--- src/rtl/cpu_mem_arb_pkg.sv ---
// Shared types for the CPU instruction/data memory arbiter.
// FSM state encodings are one-hot; port IDs index request/grant vectors.
package cpu_mem_arb_pkg;

  typedef enum logic [4:0] {
    StIdle = 5'b00001,
    StReqI = 5'b00010,
    StReqD = 5'b00100,
    StRspI = 5'b01000,
    StRspD = 5'b10000
  } arb_state_e;

  localparam int unsigned NUM_STATES = 5;
  localparam int unsigned PORT_I     = 0;
  localparam int unsigned PORT_D     = 1;

endpackage

--- src/rtl/cpu_mem_arbiter_if.sv ---
// Bundles the fetch, load/store, downstream memory and perf-counter signals.
// The slave modport is the arbiter's view; master is the CPU/memory side.
interface cpu_mem_arbiter_if;

  logic [31:0] inst_addr;
  logic        inst_req_valid;
  logic        inst_req_ready;
  logic [31:0] inst_rdata;
  logic        inst_rvalid;
  logic        inst_rready;

  logic [31:0] data_addr;
  logic        data_wen;
  logic        data_ren;
  logic [31:0] data_wdata;
  logic [3:0]  data_wstrb;
  logic        data_req_ready;
  logic [31:0] data_rdata;
  logic        data_rvalid;
  logic        data_rready;

  logic [31:0] mem_addr;
  logic        mem_req_valid;
  logic        mem_we;
  logic [31:0] mem_wdata;
  logic [3:0]  mem_wstrb;
  logic        mem_req_ready;
  logic [31:0] mem_rdata;
  logic        mem_rvalid;
  logic        mem_rready;

  logic [31:0] cnt_inst;
  logic [31:0] cnt_data;
  logic [31:0] cnt_conflict;

  modport slave (
    input  inst_addr, inst_req_valid, inst_rready,
    input  data_addr, data_wen, data_ren, data_wdata, data_wstrb, data_rready,
    input  mem_req_ready, mem_rdata, mem_rvalid,
    output inst_req_ready, inst_rdata, inst_rvalid,
    output data_req_ready, data_rdata, data_rvalid,
    output mem_addr, mem_req_valid, mem_we, mem_wdata, mem_wstrb, mem_rready,
    output cnt_inst, cnt_data, cnt_conflict
  );

  modport master (
    output inst_addr, inst_req_valid, inst_rready,
    output data_addr, data_wen, data_ren, data_wdata, data_wstrb, data_rready,
    output mem_req_ready, mem_rdata, mem_rvalid,
    input  inst_req_ready, inst_rdata, inst_rvalid,
    input  data_req_ready, data_rdata, data_rvalid,
    input  mem_addr, mem_req_valid, mem_we, mem_wdata, mem_wstrb, mem_rready,
    input  cnt_inst, cnt_data, cnt_conflict
  );

endinterface

--- src/rtl/arb_rr2.sv ---
// Combinational two-way round-robin picker; the last-granted pointer lives
// in the parent so it only advances when the parent decides to.
module arb_rr2
  import cpu_mem_arb_pkg::*;
(
  input  logic [1:0] req,
  input  logic       last,
  output logic [1:0] grant,
  output logic       conflict
);

  assign conflict = req[PORT_I] & req[PORT_D];

  // last == 1 means data went last, so instruction wins a tie.
  assign grant[PORT_I] = req[PORT_I] & (~req[PORT_D] | last);
  assign grant[PORT_D] = req[PORT_D] & (~req[PORT_I] | ~last);

endmodule

--- src/rtl/cpu_mem_arbiter.sv ---
// Shares one memory port between instruction fetch and data load/store,
// one transaction at a time, with request/response phases and perf counters.
module cpu_mem_arbiter
  import cpu_mem_arb_pkg::*;
#(
  parameter bit RR_INIT = 1'b1
) (
  input logic              clk,
  input logic              rst,
  cpu_mem_arbiter_if.slave bus
);

  arb_state_e  state_q, state_d;
  logic        last_q, last_d;
  logic [31:0] cnt_inst_q, cnt_data_q, cnt_conflict_q;
  logic [1:0]  req, grant;
  logic        conflict;
  logic        data_pend;
  logic        inst_hs, data_hs;

  assign data_pend      = bus.data_wen | bus.data_ren;
  assign req[PORT_I]    = bus.inst_req_valid;
  assign req[PORT_D]    = data_pend;

  arb_rr2 u_rr (
    .req      (req),
    .last     (last_q),
    .grant    (grant),
    .conflict (conflict)
  );

  assign inst_hs = (state_q == StReqI) & bus.mem_req_ready;
  assign data_hs = (state_q == StReqD) & bus.mem_req_ready;

  // Read data is forwarded unconditionally; only rvalid is steered.
  assign bus.inst_rdata   = bus.mem_rdata;
  assign bus.data_rdata   = bus.mem_rdata;
  assign bus.cnt_inst     = cnt_inst_q;
  assign bus.cnt_data     = cnt_data_q;
  assign bus.cnt_conflict = cnt_conflict_q;

  always_comb begin
    state_d            = state_q;
    last_d             = last_q;
    bus.inst_req_ready = 1'b0;
    bus.data_req_ready = 1'b0;
    bus.inst_rvalid    = 1'b0;
    bus.data_rvalid    = 1'b0;
    bus.mem_req_valid  = 1'b0;
    bus.mem_addr       = 32'h0;
    bus.mem_we         = 1'b0;
    bus.mem_wdata      = 32'h0;
    bus.mem_wstrb      = 4'h0;
    bus.mem_rready     = 1'b0;

    unique case (state_q)
      StIdle: begin
        if (grant[PORT_I]) begin
          state_d = StReqI;
        end else if (grant[PORT_D]) begin
          state_d = StReqD;
        end
        // The pointer only moves on a genuine tie.
        if (conflict) begin
          last_d = grant[PORT_D];
        end
      end
      StReqI: begin
        bus.mem_req_valid  = 1'b1;
        bus.mem_addr       = bus.inst_addr;
        bus.inst_req_ready = bus.mem_req_ready;
        if (bus.mem_req_ready) begin
          state_d = StRspI;
        end
      end
      StReqD: begin
        bus.mem_req_valid  = 1'b1;
        bus.mem_addr       = bus.data_addr;
        bus.mem_we         = bus.data_wen;
        bus.mem_wdata      = bus.data_wdata;
        bus.mem_wstrb      = bus.data_wstrb;
        bus.data_req_ready = bus.mem_req_ready;
        if (bus.mem_req_ready) begin
          state_d = bus.data_wen ? StIdle : StRspD;
        end
      end
      StRspI: begin
        bus.mem_rready  = bus.inst_rready;
        bus.inst_rvalid = bus.mem_rvalid;
        if (bus.mem_rvalid & bus.inst_rready) begin
          state_d = StIdle;
        end
      end
      StRspD: begin
        bus.mem_rready  = bus.data_rready;
        bus.data_rvalid = bus.mem_rvalid;
        if (bus.mem_rvalid & bus.data_rready) begin
          state_d = StIdle;
        end
      end
      default: state_d = StIdle;
    endcase
  end

  always_ff @(posedge clk) begin
    if (rst) begin
      state_q <= StIdle;
      last_q  <= RR_INIT;
    end else begin
      state_q <= state_d;
      last_q  <= last_d;
    end
  end

  always_ff @(posedge clk) begin
    if (rst) begin
      cnt_inst_q     <= 32'h0;
      cnt_data_q     <= 32'h0;
      cnt_conflict_q <= 32'h0;
    end else begin
      if (inst_hs) begin
        cnt_inst_q <= cnt_inst_q + 32'd1;
      end
      if (data_hs) begin
        cnt_data_q <= cnt_data_q + 32'd1;
      end
      if ((state_q == StIdle) && conflict) begin
        cnt_conflict_q <= cnt_conflict_q + 32'd1;
      end
    end
  end

endmodule

--- src/flat_wrapper.sv ---
// flat-port wrapper written by rule: the top's interface ports become plain ports
module cpu_mem_arbiter_flat import cpu_mem_arb_pkg::*;
#(
  parameter bit RR_INIT = 1'b1
)
  (clk, rst, bus_inst_addr, bus_inst_req_valid, bus_inst_rready, bus_data_addr, bus_data_wen, bus_data_ren, bus_data_wdata, bus_data_wstrb, bus_data_rready, bus_mem_req_ready, bus_mem_rdata, bus_mem_rvalid, bus_inst_req_ready, bus_inst_rdata, bus_inst_rvalid, bus_data_req_ready, bus_data_rdata, bus_data_rvalid, bus_mem_addr, bus_mem_req_valid, bus_mem_we, bus_mem_wdata, bus_mem_wstrb, bus_mem_rready, bus_cnt_inst, bus_cnt_data, bus_cnt_conflict);
  cpu_mem_arbiter_if bus_i ();
  input logic clk;
  input logic rst;
  input wire logic [$bits(bus_i.inst_addr)-1:0] bus_inst_addr;
  input wire logic [$bits(bus_i.inst_req_valid)-1:0] bus_inst_req_valid;
  input wire logic [$bits(bus_i.inst_rready)-1:0] bus_inst_rready;
  input wire logic [$bits(bus_i.data_addr)-1:0] bus_data_addr;
  input wire logic [$bits(bus_i.data_wen)-1:0] bus_data_wen;
  input wire logic [$bits(bus_i.data_ren)-1:0] bus_data_ren;
  input wire logic [$bits(bus_i.data_wdata)-1:0] bus_data_wdata;
  input wire logic [$bits(bus_i.data_wstrb)-1:0] bus_data_wstrb;
  input wire logic [$bits(bus_i.data_rready)-1:0] bus_data_rready;
  input wire logic [$bits(bus_i.mem_req_ready)-1:0] bus_mem_req_ready;
  input wire logic [$bits(bus_i.mem_rdata)-1:0] bus_mem_rdata;
  input wire logic [$bits(bus_i.mem_rvalid)-1:0] bus_mem_rvalid;
  output wire logic [$bits(bus_i.inst_req_ready)-1:0] bus_inst_req_ready;
  output wire logic [$bits(bus_i.inst_rdata)-1:0] bus_inst_rdata;
  output wire logic [$bits(bus_i.inst_rvalid)-1:0] bus_inst_rvalid;
  output wire logic [$bits(bus_i.data_req_ready)-1:0] bus_data_req_ready;
  output wire logic [$bits(bus_i.data_rdata)-1:0] bus_data_rdata;
  output wire logic [$bits(bus_i.data_rvalid)-1:0] bus_data_rvalid;
  output wire logic [$bits(bus_i.mem_addr)-1:0] bus_mem_addr;
  output wire logic [$bits(bus_i.mem_req_valid)-1:0] bus_mem_req_valid;
  output wire logic [$bits(bus_i.mem_we)-1:0] bus_mem_we;
  output wire logic [$bits(bus_i.mem_wdata)-1:0] bus_mem_wdata;
  output wire logic [$bits(bus_i.mem_wstrb)-1:0] bus_mem_wstrb;
  output wire logic [$bits(bus_i.mem_rready)-1:0] bus_mem_rready;
  output wire logic [$bits(bus_i.cnt_inst)-1:0] bus_cnt_inst;
  output wire logic [$bits(bus_i.cnt_data)-1:0] bus_cnt_data;
  output wire logic [$bits(bus_i.cnt_conflict)-1:0] bus_cnt_conflict;
  assign bus_i.inst_addr = bus_inst_addr;
  assign bus_i.inst_req_valid = bus_inst_req_valid;
  assign bus_i.inst_rready = bus_inst_rready;
  assign bus_i.data_addr = bus_data_addr;
  assign bus_i.data_wen = bus_data_wen;
  assign bus_i.data_ren = bus_data_ren;
  assign bus_i.data_wdata = bus_data_wdata;
  assign bus_i.data_wstrb = bus_data_wstrb;
  assign bus_i.data_rready = bus_data_rready;
  assign bus_i.mem_req_ready = bus_mem_req_ready;
  assign bus_i.mem_rdata = bus_mem_rdata;
  assign bus_i.mem_rvalid = bus_mem_rvalid;
  assign bus_inst_req_ready = bus_i.inst_req_ready;
  assign bus_inst_rdata = bus_i.inst_rdata;
  assign bus_inst_rvalid = bus_i.inst_rvalid;
  assign bus_data_req_ready = bus_i.data_req_ready;
  assign bus_data_rdata = bus_i.data_rdata;
  assign bus_data_rvalid = bus_i.data_rvalid;
  assign bus_mem_addr = bus_i.mem_addr;
  assign bus_mem_req_valid = bus_i.mem_req_valid;
  assign bus_mem_we = bus_i.mem_we;
  assign bus_mem_wdata = bus_i.mem_wdata;
  assign bus_mem_wstrb = bus_i.mem_wstrb;
  assign bus_mem_rready = bus_i.mem_rready;
  assign bus_cnt_inst = bus_i.cnt_inst;
  assign bus_cnt_data = bus_i.cnt_data;
  assign bus_cnt_conflict = bus_i.cnt_conflict;
  cpu_mem_arbiter #(.RR_INIT(RR_INIT)) u_core (.clk(clk), .rst(rst), .bus(bus_i));
endmodule
--- config.mk ---
export PLATFORM = asap7
export DESIGN_NAME = cpu_mem_arbiter_flat
export DESIGN_NICKNAME = d
export VERILOG_FILES = /design/src/rtl/cpu_mem_arb_pkg.sv /design/src/rtl/cpu_mem_arbiter_if.sv /design/src/rtl/arb_rr2.sv /design/src/rtl/cpu_mem_arbiter.sv /design/src/flat_wrapper.sv
export SDC_FILE = /design/constraint.sdc
export NUM_CORES = 1
export LEC_CHECK = 0
export ABC_AREA = 1
export BUFFER_PORTS_ARGS = -buffer_cell BUFx2_ASAP7_75t_R
export CORE_MARGIN = 1
export CORE_UTILIZATION = 45
export CORNER = BC
export CTS_BUF_LIST = BUFx4_ASAP7_75t_R
export CTS_CLUSTER_SIZE = 28
export DETAILED_ROUTE_END_ITERATION = 10
export GPL_ROUTABILITY_DRIVEN = 1
export GPL_TIMING_DRIVEN = 0
export PLACE_DENSITY_LB_ADDON = 0.05
export RECOVER_POWER = 100
export SYNTH_ARGS = -nofsm -noshare
export SYNTH_HDL_FRONTEND = slang
export SYNTH_SLANG_ARGS = --single-unit
--- constraint.sdc ---
# times in ps, capacitances in fF
create_clock -name clk -period 280 [get_ports clk]
set_input_delay 28 -clock clk [delete_from_list [all_inputs] [get_ports clk]]
set_output_delay 28 -clock clk [all_outputs]
set_load 1 [all_outputs]
# Word-level counts from Yosys, hierarchy flattened
# Cells that the tools add are included.
[op_classes]
add_sub_neg = 3
eq_ne = 10
mux = 18
n_bitwise = 13
reduce_logical = 4
[ops]
columns = ["operator", "n"]
rows = [
  ["adder 32 x 1 -> 32 bit (second input constant)", 3],
  ["case mux 32 bit (2 select lines)", 1],
  ["2-to-1 mux 5 bit", 7],
  ["2-to-1 mux 32 bit", 1],
  ["case mux 5 bit (5 select lines)", 1],
  ["AND 1 bit", 7],
  ["2-to-1 mux 1 bit", 6],
  ["== test 5 x 1 -> 1 bit (second input constant)", 1],
  ["== test 5 x 2 -> 1 bit (second input constant)", 1],
  ["== test 5 x 3 -> 1 bit (second input constant)", 1],
  ["== test 5 x 4 -> 1 bit (second input constant)", 1],
  ["== test 5 bit (second input constant)", 1],
  ["AND reduction 5 bit", 1],
  ["2-to-1 mux 4 bit", 1],
  ["!= test 2 x 1 -> 1 bit (second input constant)", 2],
  ["!= test 2 bit (second input constant)", 2],
  ["!= test 3 x 1 -> 1 bit (second input constant)", 1],
  ["NOT 1 bit", 3],
  ["OR 1 bit", 3],
  ["case mux 1 bit (2 select lines)", 1],
  ["AND reduction 2 bit", 1],
  ["OR reduction 2 bit", 1],
  ["logical AND 1 bit", 1],
]
[totals]
regBits = 102
in_bits = 141
word_cells = 53

# Logic depth before layout (Yosys ltp)
# Gate-level depths: netlist of run 1.
[logic_depth]
word_depth = 6
depth_mapped = 9
ltp_nobuf = 9

# Cells and area by module
# A second synthesis of run 1 with hierarchy kept.
[hier_totals]
hier_cells = 1069
area_unflattened_um2 = 118.740
[by_module_without_submodules]
columns = ["mod", "n_inst", "cells_per_inst", "area_each_um2"]
rows = [
  ["cpu_mem_arbiter", 1, 1063, 118.258],
  ["arb_rr2", 1, 6, 0.481],
]

# Worst setup path after synthesis of run 1
# No wires, ideal clock.
[synth_path]
path_type = "register -> register"
startpoint = "register u_core.state_q[1]"
endpoint = "register u_core.cnt_data_q[19] (netlist: u_core.bus.cnt_data[19])"
t_arrival_ps = 193.0
required_ps = 265.2
slack_ps = 72.2
stages_incl_launch_ff = 8
path_buffers = 0
period_less_slack_ps = 207.8
cell_sequence = "DFFHQNx1 -> NAND2x1 -> NOR2x2 -> NAND3x2 -> NOR3x1 -> NAND2x1 -> OAI21x1 -> AOI21x1"
[synth_via]
elab_chain_len = 2
[synth_lines]
columns = ["item", "line", "text"]
rows = [
  ["from (decl)", "cpu_mem_arbiter.sv:13", "arb_state_e state_q, state_d;"],
  ["from (signal assigned)", "cpu_mem_arbiter.sv:107", "state_q <= StIdle;"],
  ["from (signal assigned)", "cpu_mem_arbiter.sv:110", "state_q <= state_d;"],
  ["== test 5 x 3 -> 1 bit", "cpu_mem_arbiter.sv:33", "assign data_hs = (state_q == StReqD) & bus.mem_req_ready;"],
  ["AND 1 bit", "cpu_mem_arbiter.sv:33", ""],
  ["to (signal assigned)", "cpu_mem_arbiter.sv:125", "cnt_data_q <= cnt_data_q + 32'd1;"],
  ["to (decl)", "cpu_mem_arbiter.sv:15", "logic [31:0] cnt_inst_q, cnt_data_q, cnt_conflict_q;"],
]
# No other way between the ends.
# A chain may end at the register's enable or synchronous reset.

# Worst setup path after layout of run 1
[layout_path]
startpoint = "register u_core.state_q[3]"
endpoint = "output bus_mem_addr[25]"
[layout_via]
elab_chain_len = 2
[layout_lines]
columns = ["item", "line", "text"]
rows = [
  ["== test 5 x 3 -> 1 bit or == test 5 x 2 -> 1 bit (tied branches)", "cpu_mem_arbiter.sv:56", "unique case (state_q)"],
  ["case mux 32 bit (2 select lines) (*)", "cpu_mem_arbiter.sv:56", ""],
  ["to (decl)", "flat_wrapper.sv:28", "output wire logic [$bits(bus_i.mem_addr)-1:0] bus_mem_addr;"],
]
# Every way passes the cells marked *; elsewhere a longest branch is shown, timed or not.

==> results of run 1 <==
## power groups by stage
| stage | clock [mW] | combinational (mW) | sequential (mW) |
|---|---|---|---|
| floorplan | 0 | 0.256 | 0.601 |
| global placement | 0 | 0.398 | 0.603 |
| detailed placement | 0 | 0.397 | 0.603 |
| CTS | 0.308 | 0.399 | 0.580 |
| global route | 0.320 | 0.412 | 0.581 |
| finish | 0.302 | 0.394 | 0.580 |
## critical path: stages, from the launching register on
cell and delay, ps:
DFFHQNx1_ASAP7_75t_R 52, NAND2x2_ASAP7_75t_R 22, NOR2x2_ASAP7_75t_R 14, NAND2x1_ASAP7_75t_R 19, INVx2_ASAP7_75t_R 12, BUFx3_ASAP7_75t_R 20
AO32x1_ASAP7_75t_R 30, BUFx2_ASAP7_75t_R 18
## kinds of logic after synthesis
kind of cell | after synthesis
AND/OR/NAND/NOR | 469
flip-flops | 102
buffers and inverters | 249
XOR/XNOR | 1
AO/OA/AOI/OAI | 160
## metal layers
layer,GRT usage,wire length (um),vias up,part of all wire
M4,0.04953,394,181,0.13
M1,-,-,3810,-
M2,0.2506,1127,4688,0.37
M7,0,0,-,0
M6,0,0,0,0
M3,0.2257,1354,610,0.45
M5,0.03452,163,0,0.054
## flip-flops by register name, summed over array words and instances (netlist names)
name and count:
u_core.bus.cnt_data 32, u_core.bus.cnt_conflict 32, u_core.bus.cnt_inst 32, u_core.last_q 1, u_core.state_q 5
## worst paths after layout
kind / start / cells after the start / to
worst max-delay path: u_core.state_q[3] / 7 / bus_mem_addr[25]
worst min-delay path: bus_data_rready / 4 / u_core.state_q[4]
worst min register to register: u_core.bus.cnt_data[1] / 1 / u_core.bus.cnt_data[1]
worst max register to register: u_core.state_q[1] / 8 / u_core.bus.cnt_conflict[15]
## area by class of cell
type / instances / area [um2] / area share
plain buffers: 103 / 7.625 / 0.05520
clock buffers: 9 / 0.9185 / 0.006649
clock inverters: 7 / 0.6124 / 0.004433
inverters: 146 / 6.444 / 0.04665
multi-input cells: 630 / 64.46 / 0.4666
flip-flops and latches: 102 / 29.76 / 0.2154
well taps: 114 / 3.324 / 0.02406
repair buffers: 343 / 25.00 / 0.1810
## layout by cell type (no fill, tap or decap), drive strengths merged, types with 3 or more instances in the layout
cell      n
DFFHQN  102
AOI211    6
AND3     87
AOI21    31
OR4      11
AO21     21
OR2       3
NAND2   103
OA211     6
AND4      5
OA21     10
NOR2    149
NOR3     22
NAND3    26
INV     153
BUF     455
AO32     32
AND2     62
OAI21    51
## stage by stage
stage	power, mW	worst slack (ps)
3_5_place_dp	0.9999	45.79
4_1_cts	1.286	1.746
5_1_grt	1.313	2.654
3_3_place_gp	1.000	46.77
6_report	1.277	10.41
2_1_floorplan	0.8576	72.23
## timing repair
action,in CTS,in global routing
resized for setup,1,6
pin swaps,0,1
hold endpoints to repair,1,0
setup endpoints to repair,2,12
hold buffers,1,0
==> metrics.csv, run 1 <==
stage;metric;value;unit
outcome;outcome;completed;
synthesis;avgSynthCellArea;0.1105;um2
worst_setup_path;cp_max_fo;10;
power;internal_power;0.8436;mW
clock_network;post_cts.repair.setup_buffers;0;
synthesis;yosysWarnings;1;
final_layout;design.final.nets;1476;
power;p_seq_frac;0.455;
floorplan;dieWidth;17.52;um
grt;maximum_number_of_pins_on_one_net_before_global_route_repair;18;
timing;totalNegativeSetupSlack;0;ps
floorplan;placeableCoreArea;237.7;um2
power;power_frac_comb;0.309;
clock_network;cts_root_buffer;BUFx4_ASAP7_75t_R;
timing;final.period_utilization;0.9628;
synthesis;synth-simple-area-share;0.4252;
timing;hold_viol_final;0;
synthesis;ys.flop_type;DFFHQNx1_ASAP7_75t_R;
clock_network;worst_setup_hold_path_clk_slew;23;ps
synthesis;yosys.area.top_type_share;0.2743;
grt;gr-total-overflow;0;
floorplan;initial_core_util;0.4561;
synthesis;synth_comb_area_leader;simple AND/OR/NAND/NOR gates;
synthesis;synth.net_count;1122;
power;p_clk_frac;0.237;
clock_network;cts_max_level;3;
place;buffer_ports.inserted;342;
worst_setup_path;worst-endpoint-arrival;242;ps
route;dr_total_vias;9289;
synthesis;synthXorXnorAreaFrac;0.001479;
worst_setup_path;crit_path_kind;flop to output pin;
route;ant_nets;0;
grt;grt_use_total;0.1146;
timing;worst_slew_margin_rel;0.6976;
clock_network;tritoncts_num_sinks;102;
clock_network;tritoncts.num_buffers;9;
floorplan;die_area;307.0;um2
grt;number_of_global_route_vias_before_repair;8706;
synthesis;postSynthRegisterBits;102;
worst_setup_path;r2r_setup_slack;19;ps
synthesis;post_synth_inst_count;981;
grt;grt_pass1_wl;4472;um
route;routed_wire_length_per_instance;2.090;um
worst_setup_path;cp.required;252;ps
synthesis;synth_most_common_cell;INVx1_ASAP7_75t_R;
timing;holdWs;2.689;ps
synthesis;netlist_top_cells_area;DFFHQNx1_ASAP7_75t_R (27%), NOR2x1_ASAP7_75t_R (12%), NAND2x1_ASAP7_75t_R (7.7%), AND3x1_ASAP7_75t_R (7.0%), BUFx2_ASAP7_75t_R (6.7%);
timing;slew_viol_final;0;
power;p_sw_frac;0.3392;
place;detailed_place_hpwl;2562;um
hold_path;min-delay-path-class;input pin to flop;
power;worst_ir_drop_vdd;3.661;mV
clock_network;clock_tree.buffer_depth;2;
timing;finalClockSkew;6.348;ps
route;drt_iter0_drc;158;
route;post_drt_via_cell_ratio;6.389;
route;route.detailed.drc;0;
floorplan;design.portCount;376;
flow_run;drv_cap;0;
synthesis;synthesis.area;108.4;um2
power;p_per_area;9242;nW/um2
final_layout;drive_above_1_share;0.4201;
power;net-switching-power;0.4331;mW
place;place_congestion;0.5778;
final_layout;num-fill-cells;1451;
timing;finalCriticalPeriod;269.6;ps
floorplan;number_of_standard_cell_rows_in_the_floorplan;57;
synthesis;synth_compound_gate_area_share;0.1696;
synthesis;post_synth_num_cell_types;33;
route;drt_first_pass_iters;5;
final_layout;count_of_antenna_diodes_in_the_layout;0;
synthesis;yosysTopAreaCell;DFFHQNx1_ASAP7_75t_R;
place;dpl_cell_area;136.7;um2
final_layout;fin_area;138.1;um2
clock_network;tritoncts_clock_tree;built;
final_layout;finish.cell_count_without_fillers;1454;
synthesis;netlist_top_cells_count;INVx1_ASAP7_75t_R (144), NOR2x1_ASAP7_75t_R (143), DFFHQNx1_ASAP7_75t_R (102);
synthesis;synthAdderAreaFrac;0;
final_layout;final_util;0.5812;
route;route.final.wire_length;3039;um
timing;final-setup-viol-count;0;
synthesis;ys_async_sr_fraction;0;
clock_network;worst_skew_pair.late_latency;54;ps
synthesis;synth-seq-area-share;0.2743;
timing;fmaxAchievable;3709;MHz
power;leak_pwr;83.18;nW
final_layout;layout-area-overhead-vs-synth;27.42;%
floorplan;dieHeight;17.52;um
worst_setup_path;setup.worst_path.end_class;output pin;
timing;grt_setup_unrepaired;false;
timing;tightestPinTransition;96.76;ps
worst_setup_path;setup_crit_start_kind;flop;
place;dp_cells;1437;
No activity file was read; power rests on OpenSTA's default activity.
==> run 2, diff against run 1 <==
- ABC_AREA: 1 -> default
==> run 2 against run 1 <==
Flip-flop and latch count is the same. First-iteration DRC count decreased by 15%. Routed wire length shrank 19%. Synthesized cell count decreased by 20%. Largest cell class unchanged.
==> metrics.csv, run 2 <==
stage;metric;value;unit;change
timing;fmaxAchievable;3754;MHz;was 3709 MHz
timing;worst_slew_margin_rel;0.8535;;was 0.6976
final_layout;design.final.nets;1275;;was 1476
final_layout;register_area;29.74;um2;was 29.76 um2
synthesis;ys.flop_type;DFFHQNx1_ASAP7_75t_R;;unchanged
route;drt_first_pass_iters;4;;was 5
floorplan;dieWidth;16.33;um;was 17.52 um
timing;finalCriticalPeriod;266.4;ps;was 269.6 ps
clock_network;cts_root_buffer;BUFx4_ASAP7_75t_R;;unchanged
synthesis;netlist_top_cells_count;INVx1_ASAP7_75t_R (107), DFFHQNx1_ASAP7_75t_R (102), BUFx2_ASAP7_75t_R (97);;was INVx1_ASAP7_75t_R (144), NOR2x1_ASAP7_75t_R (143), DFFHQNx1_ASAP7_75t_R (102)
hold_path;min-delay-path-class;input pin to flop;;unchanged
grt;number_of_global_route_vias_before_repair;7657;;was 8706
final_layout;drive_above_1_share;0.5554;;was 0.4201
clock_network;cts_max_level;3;;unchanged
worst_setup_path;timing.critical_path.slowest_cell_delay;37;ps;was 52 ps
outcome;outcome;completed;;unchanged
worst_setup_path;critPathMostFrequentCell;BUFx3_ASAP7_75t_R;;
synthesis;yosysWarnings;1;;unchanged
timing;finalClockSkew;3.649;ps;was 6.348 ps
grt;gr-total-overflow;0;;unchanged
final_layout;num-fill-cells;1180;;was 1451
grt;maximum_number_of_pins_on_one_net_before_global_route_repair;20;;was 18
timing;slew_viol_final;0;;unchanged
timing;final-setup-viol-count;0;;unchanged
route;post_drt_via_cell_ratio;6.433;;was 6.389
route;ant_nets;0;;unchanged
timing;hold_viol_final;0;;unchanged
synthesis;synth.net_count;922;;was 1122
route;routed_wire_length_per_instance;1.981;um;was 2.090 um
floorplan;initial_core_util;0.4618;;was 0.4561
timing;final.period_utilization;0.9513;;was 0.9628
worst_setup_path;critical_path.top_delay_family;buffers and inverters;;was simple AND/OR/NAND/NOR gates
route;drt_iter0_drc;134;;was 158
final_layout;final_cell_mix;BUFx2_ASAP7_75t_R (443), INVx1_ASAP7_75t_R (107), DFFHQNx1_ASAP7_75t_R (102), AND2x2_ASAP7_75t_R (95), OR3x1_ASAP7_75t_R (61);;was BUFx2_ASAP7_75t_R (440), INVx1_ASAP7_75t_R (143), NOR2x1_ASAP7_75t_R (143), DFFHQNx1_ASAP7_75t_R (101), NAND2x1_ASAP7_75t_R (97)
synthesis;netlist_top_cells_area;DFFHQNx1_ASAP7_75t_R (32%), AND2x2_ASAP7_75t_R (9.0%), XNOR2x2_ASAP7_75t_R (8.7%), BUFx2_ASAP7_75t_R (7.7%), OR4x1_ASAP7_75t_R (6.4%);;was DFFHQNx1_ASAP7_75t_R (27%), NOR2x1_ASAP7_75t_R (12%), NAND2x1_ASAP7_75t_R (7.7%), AND3x1_ASAP7_75t_R (7.0%), BUFx2_ASAP7_75t_R (6.7%)
clock_network;tritoncts_num_sinks;102;;unchanged
synthesis;synth-seq-area-share;0.3218;;was 0.2743
final_layout;layout-area-overhead-vs-synth;31.61;%;was 27.42%
route;route.detailed.drc;0;;unchanged
final_layout;most_common_cell_after_layout_fill_and_taps_aside;BUFx2_ASAP7_75t_R;;unchanged
timing;grt_setup_unrepaired;false;;unchanged
route;detail_route.wirelength.m2;922;um;was 1127 um
final_layout;final_util;0.6077;;was 0.5812
floorplan;dieHeight;16.33;um;was 17.52 um
synthesis;post_synth_inst_count;781;;was 981
worst_setup_path;cp_max_fo;19;;was 10
power;p_per_area;10190;nW/um2;was 9242 nW/um2
worst_setup_path;setup.worst_path.end_class;output pin;;unchanged
final_layout;count_of_antenna_diodes_in_the_layout;0;;unchanged
worst_setup_path;critical_path.cell_chain;BUFx3 -> INVx1 -> AND5x1 -> BUFx3 -> BUFx4f -> AO22x1 -> BUFx2;;was NAND2x2 -> NOR2x2 -> NAND2x1 -> INVx2 -> BUFx3 -> AO32x1 -> BUFx2
worst_setup_path;slowest_stage;DFFHQNx1_ASAP7_75t_R;;unchanged
power;leak_pwr;80.49;nW;was 83.18 nW
floorplan;number_of_standard_cell_rows_in_the_floorplan;52;;was 57
power;worst_ir_drop_vdd;4.167;mV;was 3.661 mV
route;m4_length;330;um;was 394 um
synthesis;yosysTopAreaCell;DFFHQNx1_ASAP7_75t_R;;unchanged
worst_setup_path;worst-path-buf-inv;5;;was 3
place;dpl_cell_area;120.3;um2;was 136.7 um2
place;dpl_worst_slack;38.89;ps;was 45.79 ps
place;place_congestion;0.5777;;was 0.5778
synthesis;synth_most_common_cell;INVx1_ASAP7_75t_R;;unchanged
synthesis;post_synth_num_cell_types;34;;was 33
worst_setup_path;cp.required;252;ps;about the same
floorplan;placeableCoreArea;200.2;um2;was 237.7 um2
synthesis;ys_async_sr_fraction;0;;unchanged
synthesis;avgSynthCellArea;0.1183;um2;was 0.1105 um2
clock_network;tritoncts.num_buffers;9;;unchanged
final_layout;fin_area;121.6;um2;was 138.1 um2
worst_setup_path;setup_crit_start_kind;flop;;unchanged
clock_network;worst_setup_hold_path_clk_slew;23;ps;about the same
clock_network;clock_tree.buffer_depth;2;;unchanged
clock_network;tritoncts_clock_tree;built;;unchanged
timing;tightestPinTransition;46.87;ps;was 96.76 ps
grt;grt_use_total;0.1076;;was 0.1146
floorplan;design.portCount;376;;unchanged
route;route.m3.wl;1026;um;was 1354 um
flow_run;drv_cap;0;;unchanged
floorplan;die_area;266.7;um2;was 307.0 um2
worst_setup_path;crit_path_kind;flop to output pin;;unchanged
route;dr_total_vias;7990;;was 9289
place;detailed_place_hpwl;2033;um;was 2562 um
timing;totalNegativeSetupSlack;0;ps;unchanged
timing;final.setup.worst_slack;13.62;ps;was 10.41 ps
worst_setup_path;worst-endpoint-arrival;238;ps;was 242 ps
clock_network;worst_skew_pair.late_latency;50;ps;was 54 ps
synthesis;postSynthRegisterBits;102;;unchanged
route;route.final.wire_length;2461;um;was 3039 um
final_layout;multi_input_area;50.05;um2;was 64.46 um2
grt;grt_pass1_wl;3764;um;was 4472 um
synthesis;synthesis.area;92.42;um2;was 108.4 um2
place;buffer_ports.inserted;341;;was 342
synthesis;yosys.area.top_type_share;0.3218;;was 0.2743
## run 2: area by class of cell
cell class | count | area share
Buffer | 105 | 0.06365
Clock buffer | 10 | 0.008390
Clock inverter | 5 | 0.002877
Inverter | 107 | 0.03848
Multi-Input combinational cell | 466 | 0.4115
Sequential cell | 102 | 0.2445
Tap cell | 104 | 0.02493
Timing Repair Buffer | 343 | 0.2057
## run 2: where the power goes
part,total [mW],internal [mW],leakage [nW],switching (mW)
Combinational,0.380,0.206,62.7,0.173
Clock,0.280,0.0942,0.989,0.186
Sequential,0.580,0.569,16.8,0.0108
Total,1.24,0.869,80.5,0.370
## run 2: logic make-up after synthesis
| kind of cell | count (synthesis) | share of synthesized area |
|---|---|---|
| XOR/XNOR | 58 | 0.1019 |
| flip-flops | 102 | 0.3218 |
| AND/OR/NAND/NOR | 337 | 0.3444 |
| AO/OA/AOI/OAI | 71 | 0.09560 |
| buffers and inverters | 213 | 0.1363 |
## run 2: timing repair
item | in CTS | in global routing
setup buffers | 1 | 0
hold buffers | 1 | 0
setup endpoints to repair | 10 | 19
resized for setup | 1 | 2
endpoints found under the hold margin | 5 | 0
gates cloned | 0 | 0
## run 2: final timing paths
| kind | start | end | slack (ps) | cells after the start |
|---|---|---|---|---|
| setup / recovery | u_core.state_q[2] | bus_mem_addr[6] | 14 | 7 |
| hold / removal | rst | u_core.bus.cnt_conflict[22] | 8 | 3 |
| setup reg to reg | u_core.bus.cnt_inst[1] | u_core.bus.cnt_inst[19] | 36 | 6 |
| hold reg to reg | u_core.bus.cnt_conflict[5] | u_core.bus.cnt_conflict[5] | 45 | 1 |
## run 2: per-layer routing
layer / part of all wire / vias to the layer above / track usage
M1: - / 3275 / -
M2: 0.37 / 3961 / 0.2364
M3: 0.42 / 564 / 0.1959
M4: 0.13 / 190 / 0.05795
M5: 0.074 / 0 / 0.03985
M6: 0 / 0 / 0
M7: 0 / - / 0
## run 2: tightest hold or removal path: cells and delay by family
family | cells | cell delay [ps]
compound gates | 1 | 9
buf+inv | 2 | 33
## run 2: through the flow
stage / hold WS (ps) / instances / power (mW)
6_report: 8.438 / 1242 / 1.240
4_1_cts: 7.807 / 1242 / 1.249
3_3_place_gp: 45.09 / 1226 / 0.9831
2_1_floorplan: 41.59 / 781 / 0.8491
5_1_grt: 5.965 / 1242 / 1.278
3_5_place_dp: 44.26 / 1226 / 0.9833
==> run 3, diff against run 2 <==
- CTS_BUF_LIST: BUFx4_ASAP7_75t_R -> BUFx8_ASAP7_75t_R
==> run 3 against run 2 <==
Die area unchanged. Critical endpoint unchanged. Highest routed layer unchanged. First-iteration DRC count decreased by 9.0%. Via count increased by 0.48%. Total power increased by 7.8%. Sequential power increased by 0.9%. Non-clock buffer count decreased by 2. Routed wire length increased by 0.28%.
==> metrics.csv, run 3 (same netlist as run 2, synthesis figures left out) <==
stage;metric;value;unit;change
worst_setup_path;setup_crit_start_kind;flop;;unchanged
route;drt_first_pass_iters;4;;unchanged
clock_network;clock_tree.buffer_depth;2;;unchanged
grt;gr-total-overflow;0;;unchanged
timing;tightestPinTransition;47.00;ps;was 46.87 ps
place;place_congestion;0.5777;;unchanged
route;drt_iter0_drc;122;;was 134
clock_network;cts_root_buffer;BUFx8_ASAP7_75t_R;;was BUFx4_ASAP7_75t_R
clock_network;cts_max_level;3;;unchanged
hold_path;min-delay-path-class;input pin to flop;;unchanged
power;internal_power;0.9611;mW;was 0.8695 mW
timing;totalNegativeSetupSlack;0;ps;unchanged
floorplan;dieHeight;16.33;um;unchanged
worst_setup_path;cp.required;252;ps;about the same
worst_setup_path;setup.worst_path.end_class;output pin;;unchanged
floorplan;design.portCount;376;;unchanged
final_layout;design.final.nets;1273;;was 1275
worst_setup_path;worst-endpoint-arrival;240;ps;was 238 ps
final_layout;layout-area-overhead-vs-synth;32.31;%;was 31.61%
worst_setup_path;ff2ff_path_depth;6;;unchanged
route;dr_total_vias;8028;;was 7990
worst_setup_path;r2r_setup_slack;37;ps;was 36 ps
final_layout;finish.cell_count_without_fillers;1240;;was 1242
place;detailed_place_hpwl;2033;um;unchanged
timing;grt_setup_unrepaired;false;;unchanged
timing;finalClockSkew;3.221;ps;was 3.649 ps
power;p_seq_frac;0.437;;was 0.468
worst_setup_path;cp_max_fo;19;;unchanged
timing;final-setup-viol-count;0;;unchanged
floorplan;initial_core_util;0.4618;;unchanged
power;p_clk_frac;0.281;;was 0.226
timing;holdWs;5.864;ps;was 8.438 ps
clock_network;tritoncts_num_sinks;102;;unchanged
power;leak_pwr;81.16;nW;was 80.49 nW
worst_setup_path;crit_path_kind;flop to output pin;;unchanged
final_layout;drive_above_1_share;0.5537;;was 0.5554
floorplan;dieWidth;16.33;um;unchanged
route;routed_wire_length_per_instance;1.990;um;was 1.981 um
clock_network;worst_setup_hold_path_clk_slew;16;ps;was 23 ps
power;p_per_area;10930;nW/um2;was 10190 nW/um2
clock_network;cts.hold.buffers_added;0;;was 1
timing;worst_slew_margin_rel;0.8531;;was 0.8535
clock_network;tritoncts.num_buffers;9;;unchanged
route;post_drt_via_cell_ratio;6.474;;was 6.433
floorplan;number_of_standard_cell_rows_in_the_floorplan;52;;unchanged
outcome;outcome;completed;;unchanged
final_layout;count_of_antenna_diodes_in_the_layout;0;;unchanged
timing;hold_viol_final;0;;unchanged
route;route.detailed.drc;0;;unchanged
clock_network;worst_skew_pair.late_latency;43;ps;was 50 ps
timing;fmaxAchievable;3734;MHz;was 3754 MHz
clock_network;post_cts.repair.setup_buffers;0;;was 1
final_layout;final_cell_mix;BUFx2_ASAP7_75t_R (442), INVx1_ASAP7_75t_R (108), DFFHQNx1_ASAP7_75t_R (102), AND2x2_ASAP7_75t_R (95), OR3x1_ASAP7_75t_R (61);;was BUFx2_ASAP7_75t_R (443), INVx1_ASAP7_75t_R (107), DFFHQNx1_ASAP7_75t_R (102), AND2x2_ASAP7_75t_R (95), OR3x1_ASAP7_75t_R (61)
floorplan;die_area;266.7;um2;unchanged
grt;maximum_number_of_pins_on_one_net_before_global_route_repair;16;;was 20
power;power_frac_comb;0.281;;was 0.306
place;dp_cells;1226;;unchanged
timing;finalCriticalPeriod;267.8;ps;was 266.4 ps
place;buffer_ports.inserted;341;;unchanged
place;dpl_cell_area;120.3;um2;unchanged
floorplan;placeableCoreArea;200.2;um2;unchanged
hold_path;min_delay_path_depth;2;;was 3
timing;final.period_utilization;0.9565;;was 0.9513
clock_network;tritoncts_clock_tree;built;;unchanged
flow_run;drv_cap;0;;unchanged
power;p_sw_frac;0.2809;;was 0.2986
route;route.final.wire_length;2468;um;was 2461 um
timing;slew_viol_final;0;;unchanged
final_layout;fin_area;122.3;um2;was 121.6 um2
grt;number_of_global_route_vias_before_repair;7661;;was 7657
power;worst_ir_drop_vdd;4.876;mV;was 4.167 mV
route;ant_nets;0;;unchanged
grt;grt_use_total;0.1077;;was 0.1076
final_layout;most_common_cell_after_layout_fill_and_taps_aside;BUFx2_ASAP7_75t_R;;unchanged
power;net-switching-power;0.3754;mW;was 0.3701 mW
final_layout;num-fill-cells;1165;;was 1180
power;power.total;1.337;mW;was 1.240 mW
grt;grt_pass1_wl;3762;um;was 3764 um
==> run 3: changes by cell type in the layout (fill, tap and decap cells not counted), sizes merged <==
cell	before	now
BUF	458	457
INV	112	111
==> run 3: critical path: stages, from the launching register on <==
cell,delay [ps]
DFFHQNx1_ASAP7_75t_R,47
BUFx3_ASAP7_75t_R,24
AND5x1_ASAP7_75t_R,33
BUFx3_ASAP7_75t_R,21
BUFx2_ASAP7_75t_R,30
AO22x1_ASAP7_75t_R,24
BUFx2_ASAP7_75t_R,14
==> run 3: cell type report <==
| cell class | instances | area [um2] | share of cell area |
|---|---|---|---|
| timing repair buffer | 341 | 24.86 | 0.2033 |
| clock buffer | 11 | 1.925 | 0.01574 |
| multi-input combinational | 466 | 50.05 | 0.4093 |
| clock inverter | 4 | 0.2770 | 0.002265 |
| tap | 104 | 3.033 | 0.02480 |
| sequential | 102 | 29.74 | 0.2432 |
| inverter | 107 | 4.680 | 0.03827 |
| buffer | 105 | 7.713 | 0.06307 |
==> run 3: what timing repair did <==
item	CTS	global route
gates resized for setup	2	0
cloned	0	0
setup endpoints to repair	10	10
==> run 3: worst paths after layout <==
path                              start                     endpoint
max                   u_core.state_q[1]              bus_mem_addr[6]
min                                 rst  u_core.bus.cnt_conflict[26]
max reg2reg      u_core.bus.cnt_inst[0]      u_core.bus.cnt_inst[19]
min reg2reg  u_core.bus.cnt_conflict[5]   u_core.bus.cnt_conflict[5]
==> run 3: power groups by stage <==
| stage | clock network [mW] | registers, mW | logic, mW |
|---|---|---|---|
| 5_1_grt | 0.394 | 0.585 | 0.394 |
| 2_1_floorplan | 0 | 0.603 | 0.246 |
| 3_3_place_gp | 0 | 0.604 | 0.379 |
| 4_1_cts | 0.381 | 0.585 | 0.381 |
| 6_report | 0.376 | 0.585 | 0.376 |
| 3_5_place_dp | 0 | 0.604 | 0.379 |
==> run 3: stage by stage <==
step	util	setup WS, ps
finish	0.6109	12.18
global route	0.6109	0.2104
CTS	0.6123	1.569
detailed placement	0.6011	38.89
global placement	0.6011	39.92
floorplan	-	56.02
==> run 3: routing by layer <==
layer,wire length [um],global-route usage
M4,313,0.05439
M5,188,0.04400
M3,1024,0.1954
M2,942,0.2370
M6,0,0
M7,0,0
